==> config.mk <==
export PLATFORM = ihp-sg13g2
export DESIGN_NAME = mem_port_arbiter
export DESIGN_NICKNAME = d
export VERILOG_FILES = /design/src/rtl/mem_port_arbiter.sv
export SDC_FILE = /design/constraint.sdc
export NUM_CORES = 1
export LEC_CHECK = 0
export BUFFER_PORTS_ARGS = -buffer_cell sg13g2_buf_2
export CAP_MARGIN = 40
export CELL_PAD_IN_SITES_DETAIL_PLACEMENT = 2
export CELL_PAD_IN_SITES_GLOBAL_PLACEMENT = 2
export CORE_MARGIN = 25
export CORE_UTILIZATION = 25
export DETAILED_ROUTE_END_ITERATION = 10
export PLACE_DENSITY = 0.76
export SYNTH_ARGS = -nofsm -noshare
export SYNTH_HDL_FRONTEND = slang
export SYNTH_SLANG_ARGS = --single-unit
==> constraint.sdc <==
create_clock -name clk -period 1.2 [get_ports clk]
set_clock_uncertainty 0.15 [all_clocks]
set_input_delay 0.06 -clock clk [delete_from_list [all_inputs] [get_ports clk]]
set_output_delay 0.06 -clock clk [all_outputs]
set_load 0.1 [all_outputs]
==> src/rtl/mem_port_arbiter.sv <==
// Arbitrates the single-port unified memory between instruction fetch (IF)
// and the load/store path (LS) of the 3-stage core.
//
// Ports:
//   clk, rst          clock (rising edge), asynchronous active-low reset
//   if_*              fetch request (if_req/if_addr) and response
//                     (if_rdata/if_ready/if_err)
//   ls_*              load/store request (ls_req/ls_we/ls_mask/ls_addr/
//                     ls_wdata) and response (ls_rdata/ls_ready/ls_err)
//   mem_*             registered memory request, held until mem_ack
//   stall_if/stall_ls pipeline stalls: request pending and not yet ready
module mem_port_arbiter #(
    parameter int unsigned MAX_LS_STREAK = 4,
    parameter int unsigned TIMEOUT       = 255
) (
    input  logic        clk,
    input  logic        rst,

    input  logic        if_req,
    input  logic [31:0] if_addr,
    output logic [31:0] if_rdata,
    output logic        if_ready,
    output logic        if_err,

    input  logic        ls_req,
    input  logic        ls_we,
    input  logic [3:0]  ls_mask,
    input  logic [31:0] ls_addr,
    input  logic [31:0] ls_wdata,
    output logic [31:0] ls_rdata,
    output logic        ls_ready,
    output logic        ls_err,

    output logic        mem_req,
    output logic        mem_we,
    output logic [3:0]  mem_mask,
    output logic [31:0] mem_addr,
    output logic [31:0] mem_wdata,
    input  logic [31:0] mem_rdata,
    input  logic        mem_ack,

    output logic        stall_if,
    output logic        stall_ls
);

    typedef enum logic [1:0] {
        S_IDLE = 2'd0,
        S_BUSY = 2'd1,
        S_RESP = 2'd2
    } state_t;

    typedef enum logic {
        OWN_IF = 1'b0,
        OWN_LS = 1'b1
    } owner_t;

    localparam logic [3:0] STREAK_MAX = 4'(MAX_LS_STREAK);
    localparam logic [7:0] TMO_LAST   = 8'(TIMEOUT - 1);

    state_t     state;
    owner_t     owner;
    logic [3:0] ls_streak;
    logic [7:0] tmo_cnt;

    logic grant_ls;
    logic grant_if;
    logic tmo_hit;

    // LS wins ties until it has taken MAX_LS_STREAK grants in a row
    // while fetch was waiting; then fetch gets one slot.
    assign grant_ls = ls_req & (~if_req | (ls_streak != STREAK_MAX));
    assign grant_if = if_req & ~grant_ls;
    assign tmo_hit  = (tmo_cnt == TMO_LAST);

    assign stall_if = if_req & ~if_ready;
    assign stall_ls = ls_req & ~ls_ready;

    always_ff @(posedge clk or negedge rst) begin
        if (!rst) begin
            state     <= S_IDLE;
            owner     <= OWN_IF;
            ls_streak <= '0;
            tmo_cnt   <= '0;
            mem_req   <= 1'b0;
            mem_we    <= 1'b0;
            mem_mask  <= '0;
            mem_addr  <= '0;
            mem_wdata <= '0;
            if_rdata  <= '0;
            if_ready  <= 1'b0;
            if_err    <= 1'b0;
            ls_rdata  <= '0;
            ls_ready  <= 1'b0;
            ls_err    <= 1'b0;
        end else begin
            if_ready <= 1'b0;
            ls_ready <= 1'b0;

            unique case (state)
                S_IDLE: begin
                    // Streak only counts LS grants taken while fetch waits;
                    // any idle slot without a fetch request restarts it.
                    if (grant_ls && if_req) begin
                        ls_streak <= ls_streak + 4'd1;
                    end else begin
                        ls_streak <= '0;
                    end

                    unique case (1'b1)
                        grant_ls: begin
                            owner     <= OWN_LS;
                            mem_req   <= 1'b1;
                            mem_we    <= ls_we;
                            mem_mask  <= ls_mask;
                            mem_addr  <= ls_addr;
                            mem_wdata <= ls_wdata;
                            tmo_cnt   <= '0;
                            state     <= S_BUSY;
                        end
                        grant_if: begin
                            owner     <= OWN_IF;
                            mem_req   <= 1'b1;
                            mem_we    <= 1'b0;
                            mem_mask  <= '0;
                            mem_addr  <= if_addr;
                            mem_wdata <= '0;
                            tmo_cnt   <= '0;
                            state     <= S_BUSY;
                        end
                        default: begin
                            state <= S_IDLE;
                        end
                    endcase
                end

                S_BUSY: begin
                    // An ack in the expiry cycle still completes normally.
                    if (mem_ack || tmo_hit) begin
                        mem_req <= 1'b0;
                        state   <= S_RESP;
                        if (owner == OWN_LS) begin
                            ls_ready <= 1'b1;
                            ls_err   <= ~mem_ack;
                            ls_rdata <= mem_ack ? mem_rdata : '0;
                        end else begin
                            if_ready <= 1'b1;
                            if_err   <= ~mem_ack;
                            if_rdata <= mem_ack ? mem_rdata : '0;
                        end
                    end else begin
                        tmo_cnt <= tmo_cnt + 8'd1;
                    end
                end

                S_RESP: begin
                    state <= S_IDLE;
                end

                default: begin
                    state   <= S_IDLE;
                    mem_req <= 1'b0;
                end
            endcase
        end
    end

endmodule

==> flow_summary.json, run 1 <==
{
  "die_x_um": 284,
  "grt_overflow_total": 0,
  "via_per_inst": 5.83,
  "critical_path.top_delay_family": "simple AND/OR/NAND/NOR gates",
  "syn-cell-area_sq_mm": 0.0137,
  "p_int_mw": 17.5,
  "hold_viol_final": 0,
  "tns_ns": -6.24,
  "synth-main-ff-cell": "dfrbpq_1",
  "crit-reg2reg-launch": "tmo_cnt[7]",
  "netlist.top_cell.by_area": "dfrbpq_1",
  "initial_core_util_pct": 25.4,
  "fin_crit_sh_pct": 111,
  "cp_max_fo": 7,
  "status": "complete, but fails checks",
  "drv_fanout": 1,
  "synth_top_cells_by_count": "dfrbpq_1 (153), inv_1 (142), o21ai_1 (137)",
  "cp.required_ns": 1.30,
  "ant_nets": 0,
  "p_comb_share_pct": 46.5,
  "boundaryPins": 278,
  "htree_levels": 5,
  "cap_violations": 0,
  "synth_fp_nets": 1026,
  "grt_pass1_vias": 9292,
  "drt_iter0_drc": 428,
  "power.leakage_nw": 2150,
  "wl_per_cell_um": 36.8,
  "cts_tree": "built",
  "antenna_found_initial": 0,
  "track_usage_pct": 8.54,
  "rows": 61,
  "cts_made_buffers": 49,
  "synth.top_cell.area_share_pct": 54.8,
  "coreArea_sq_mm": 0.0538,
  "arrival_ns": 1.43,
  "hp-class": "input pin to register",
  "drcViolationCount": 0,
  "crit_top_cell": "buf_8",
  "antennaDiodeCount": 0,
  "grt_pass1_wl_mm": 77.6,
  "yosysWarnings": 1,
  "grt_setup_unrepaired": "yes",
  "path_cells": "nand4_1, or3_1, a21oi_2, buf_8, buf_1, buf_8, o21ai_1",
  "hpwl_mm": 37.1,
  "cp-end-kind": "register",
  "pwr-share-clk_pct": 19.4,
  "fmax_mhz": 752,
  "critPathKind": "register to register",
  "regToRegSetupSlack_ns": -0.13,
  "die_area_sq_mm": 0.0806,
  "vdd_drop_max_mv": 23.8,
  "final_core_util_pct": 41.4,
  "synth.distinct_cells": 27,
  "routed-via-count": 8753,
  "path_clk_slew_ns": 0.03,
  "die_h_um": 284,
  "slowest_delay_ns": 0.22,
  "grt_max_degree": 17,
  "drive_above_1_share_pct": 30.8,
  "setup_viol": 76,
  "cts.path.max_buffers": 3,
  "numPortBuffers": 277,
  "avgSynthCellArea_sq_um": 15.4,
  "ys_seq_elements": 153,
  "taps": 0,
  "reg2reg_to": "if_rdata[13]",
  "nNetsFinal": 1635,
  "ys_seq_area_share_pct": 54.8,
  "fin_crit_ns": 1.33,
  "fillerInstances": 3541,
  "crit_cells": 7,
  "holdWs_ns": 0.0514,
  "synthCells": 888,
  "clockRootBuffer": "buf_8",
  "critPathSlowestCell": "or3_1",
  "worst_pin_slew_ns": 0.295,
  "pwr-share-seq_pct": 34.1,
  "synth_most_common_cell": "dfrbpq_1",
  "p_switching_mw": 13.2,
  "slew_viol_final": 0,
  "startpoint": "tmo_cnt[7]",
  "drt_wl_total_mm": 55.3,
  "clkLatencyLatePin_ns": 0.37,
  "regArea_sq_mm": 0.00750,
  "p_sw_share_pct": 42.9,
  "clkSinkCount": 153,
  "slew_headroom_pct": 88.2,
  "fin_ws_ns": -0.130,
  "multi_input_area_sq_mm": 0.00481,
  "endpoint": "if_rdata[13]",
  "place_congestion": 0.581,
  "ys_top_cells_by_area": "dfrbpq_1 (55%), o21ai_1 (9.1%), a21oi_1 (7.0%), inv_1 (5.7%), nor3_1 (4.5%)",
  "area_growth_pct": 62.8,
  "failed_checks": "max-fanout violations, negative setup slack",
  "cp_num_buf_inv": 3,
  "drtPass1Iterations": 4,
  "ff2ff_path_depth": 7,
  "critPathLaunchType": "register",
  "power_density_mw_per_mm2": 1380
}
-- worst reg2reg max path, stage delays in order (launching register included) --
cell and delay (ns):
dfrbpq_2 0.19, nand4_1 0.16, or3_1 0.22, a21oi_2 0.12, buf_8 0.13, buf_1 0.10
buf_8 0.08, o21ai_1 0.05
-- repair_timing --
| action | 4_1_cts | 5_1_grt |
|---|---|---|
| hold buffers | 138 | 1 |
| gates resized for setup | 29 | 49 |
| pin swaps | 6 | 25 |
| setup buffers | 8 | 16 |
| endpoints found under the hold margin | 157 | 1 |
| endpoints found under the setup margin | 96 | 138 |
-- through the flow --
stage,power [mW],worst slack [ns],instance area (sq um),cells
after floorplan,19.4,0.0292,13700,888
after global placement,23.2,-0.0883,17700,1284
after detailed placement,23.5,-0.135,17700,1285
after CTS,30.0,-0.0985,21800,1487
after global routing,31.9,-0.207,22300,1502
final,30.6,-0.130,22300,1502
-- cell usage in the layout, fill, tap and decap left out, types with 2 or more instances in the layout --
master	count
buf_1	107
buf_16	26
inv_1	149
a21oi_2	7
mux2_1	2
and2_1	36
nor2_1	5
dfrbpq_2	5
a22oi_1	33
buf_4	26
buf_8	75
nand2b_1	2
nor3_1	68
dfrbpq_1	148
a221oi_1	5
o21ai_1	137
nand2_2	5
nand2_1	79
a21oi_1	99
nor2_2	6
nand4_1	6
dlygate4sd3_1	138
nand3b_1	9
buf_2	308
or2_1	2
nand3_1	11
-- area by class of cell --
| cell class | instances | share of cell area, % |
|---|---|---|
| multi-input combinational | 520 | 21.6 |
| sequential | 153 | 33.7 |
| timing repair buffer | 631 | 34.3 |
| inverter | 142 | 3.47 |
| clock inverter | 7 | 0.171 |
| clock buffer | 49 | 6.75 |
-- logic make-up after synthesis --
kind of cell | after synthesis | share of synthesized area, %
compound gates | 283 | 19.5
simple gates | 235 | 14.8
buf+inv | 215 | 10.7
flops | 153 | 54.8
mux | 2 | 0.265
-- flip-flops by register name, indices dropped and copies added (netlist names) --
| register | count |
|---|---|
| state | 2 |
| mem_addr | 32 |
| owner | 1 |
| if_err | 1 |
| ls_streak | 4 |
| ls_err | 1 |
| ls_rdata | 32 |
| mem_req | 1 |
| if_ready | 1 |
| mem_we | 1 |
| if_rdata | 32 |
| mem_wdata | 32 |
| ls_ready | 1 |
| tmo_cnt | 8 |
| mem_mask | 4 |
-- worst min-delay path by stage --
stage | from | to | cells past startpoint
6_report | if_req | mem_addr[31] | 5
5_1_grt | if_req | mem_addr[31] | 5
4_1_cts | if_req | mem_req | 5
3_5_place_dp | ls_wdata[3] | mem_wdata[3] | 3
3_3_place_gp | ls_wdata[28] | mem_wdata[28] | 3
2_1_floorplan | rst | if_err | 0
-- per-layer routing --
layer,wire length [um],vias up,GRT usage [%]
Metal5,27,-,0
Metal4,1780,2,0.386
Metal3,21000,181,11.7
Metal2,32500,4270,23.4
Metal1,-,4300,-
-- power by group through the flow --
stage | combinational, mW | clock [mW] | sequential (mW)
2_1_floorplan | 3.03 | 0 | 16.4
3_3_place_gp | 12.8 | 0 | 10.4
3_5_place_dp | 13.1 | 0 | 10.4
4_1_cts | 13.7 | 5.96 | 10.4
5_1_grt | 15.0 | 6.26 | 10.6
6_report | 14.2 | 5.94 | 10.5
Power figures use the tool's default switching activity.
==> run 2, diff against run 1 <==
==> constraint.sdc (replaced) <==
create_clock -name clk -period 1.2 [get_ports clk]
set_clock_uncertainty 0.15 [all_clocks]
set_input_delay 0.18 -clock clk [delete_from_list [all_inputs] [get_ports clk]]
set_output_delay 0.18 -clock clk [all_outputs]
set_load 0.1 [all_outputs]
==> run 2 against run 1 <==
Net effect: the flow still finishes with violations (max-fanout violations, negative setup slack); clock power hardly changed; final area increased by 2.7%; global-route usage up 0.18 points; non-clock buffer count unchanged; register-to-register slack improved by 0.06 ns; cell count stayed put; die area stayed put; routed wire length grew 2.3%; fmax rose by 2.4%.
==> flow_summary.json, run 2 (same netlist as run 1, synthesis figures left out) <==
{
  "clockRootBuffer": "buf_8",
  "cap_violations": 0,
  "ant_nets": 0,
  "cts_made_buffers": 49,
  "fin_crit_sh_pct": 108,
  "nNetsFinal": 1635,
  "drv_fanout": 1,
  "arrival_ns": 1.38,
  "cts.path.max_buffers": 3,
  "cts_tree": "built",
  "clkSinkCount": 153,
  "critPathKind": "input pin to register",
  "routed-via-count": 8832,
  "area_growth_pct": 67.2,
  "boundaryPins": 278,
  "initial_core_util_pct": 25.4,
  "grt_pass1_wl_mm": 78.8,
  "place_congestion": 0.584,
  "final_common_cell": "buf_2",
  "critPathLaunchType": "input pin",
  "track_usage_pct": 8.71,
  "fin_ws_ns": -0.0984,
  "cp-end-kind": "register",
  "die_x_um": 284,
  "power.leakage_nw": 2130,
  "via_per_inst": 5.88,
  "layout_common_cells": "buf_2 (238), dfrbpq_1 (151), inv_1 (149), o21ai_1 (137), dlygate4sd3_1 (136)",
  "taps": 0,
  "grt_pass1_vias": 9395,
  "failed_checks": "max-fanout violations, negative setup slack",
  "cp.required_ns": 1.28,
  "drt_wl_total_mm": 56.6,
  "die_area_sq_mm": 0.0806,
  "placed_area_sq_mm": 0.0180,
  "path_clk_slew_ns": 0.03,
  "drt_iter0_drc": 532,
  "grt_setup_unrepaired": "yes",
  "status": "complete, but fails checks",
  "clkLatencyLatePin_ns": 0.37,
  "drtPass1Iterations": 4,
  "crit-reg2reg-launch": "tmo_cnt[4]",
  "setup_viol": 54,
  "ff2ff_path_depth": 6,
  "cp_max_fo": 7,
  "coreArea_sq_mm": 0.0538,
  "htree_levels": 5,
  "numPortBuffers": 277,
  "fin_area_sq_mm": 0.0229,
  "vdd_drop_max_mv": 28.2,
  "fin_crit_ns": 1.30,
  "hold_viol_final": 0,
  "drcViolationCount": 0,
  "worst_pin_slew_ns": 0.267,
  "startpoint": "mem_ack",
  "slew_viol_final": 0,
  "hp-class": "input pin to register",
  "fmax_mhz": 770,
  "hpwl_mm": 37.4,
  "rows": 61,
  "slew_headroom_pct": 89.4,
  "wl_per_cell_um": 37.7,
  "grt_max_degree": 17,
  "antennaDiodeCount": 0,
  "drive_above_1_share_pct": 31.2,
  "die_h_um": 284,
  "final_core_util_pct": 42.5,
  "min_from": "if_req",
  "antenna_found_initial": 0,
  "power_density_mw_per_mm2": 1380,
  "grt_overflow_total": 0,
  "holdPathStages": 4,
  "fillerInstances": 3495
}
## run 2: cell count changes in the layout (fill, tap and decap cells not counted), moves of 2 or more
cell | previous run | this run
buf_8 | 75 | 88
a21oi_1 | 99 | 97
buf_1 | 107 | 101
buf_2 | 308 | 238
buf_4 | 26 | 89
buf_16 | 26 | 28
dfrbpq_1 | 148 | 151
dlygate4sd3_1 | 138 | 136
a21oi_2 | 7 | 9
dfrbpq_2 | 5 | 2
## run 2: critical path, stage by stage
cell and delay, ns:
dlygate4sd3_1 0.35, buf_2 0.10, nand3b_1 0.12, buf_4 0.13
buf_4 0.10, buf_4 0.09, nor3_1 0.15, a21oi_1 0.10
o21ai_1 0.06
## run 2: where the power goes
part / internal, mW / switching (mW) / total, mW
clock network: 3.97 / 1.96 / 5.93
registers: 9.56 / 0.988 / 10.5
logic: 4.61 / 10.4 / 15.0
## run 2: per-stage QoR
stage	std cells	hold slack (ns)	worst slack [ns]	setup TNS, ns	total power, mW
2_1_floorplan	888	0.127	-0.00496	-0.00496	19.4
3_3_place_gp	1282	0.122	-0.0757	-2.55	23.5
3_5_place_dp	1287	0.126	-0.462	-14.49	23.8
4_1_cts	1486	0.0168	-0.0798	-2.99	30.2
5_1_grt	1502	0.0369	-0.174	-7.26	32.8
6_report	1502	0.0428	-0.0984	-1.99	31.5
## run 2: timing repair
item                                    in CTS  in global routing
pin swaps                                    5                 26
setup buffers                                9                 19
resized for setup                           32                107
hold buffers                               136                  0
endpoints found under the setup margin     115                180
hold endpoints to repair                   137                  0
## run 2: final timing paths
check	to	slack, ns
worst max register to register	tmo_cnt[5]	-0.07
worst min-delay path	ls_streak[0]	0.04
worst max-delay path	if_rdata[11]	-0.1
max in group asynchronous	mem_addr[26]	0.20
min in group asynchronous	if_rdata[20]	0.30
worst min register to register	mem_wdata[31]	0.13
## run 2: cell type report
cell class | count | area (sq um) | area share [%]
sequential | 153 | 7500 | 32.8
clock buffer | 49 | 1500 | 6.58
timing repair buffer | 631 | 8250 | 36.1
clock inverter | 7 | 38.1 | 0.167
inverter | 142 | 773 | 3.38
multi-input combinational | 520 | 4810 | 21.0
## run 2: metal layers
metal	track usage (%)	share of wire, %	wire [um]
Metal5	0	0.0088	5
Metal3	11.6	37	20800
Metal2	24.4	60	34100
Metal4	0.191	2.9	1670
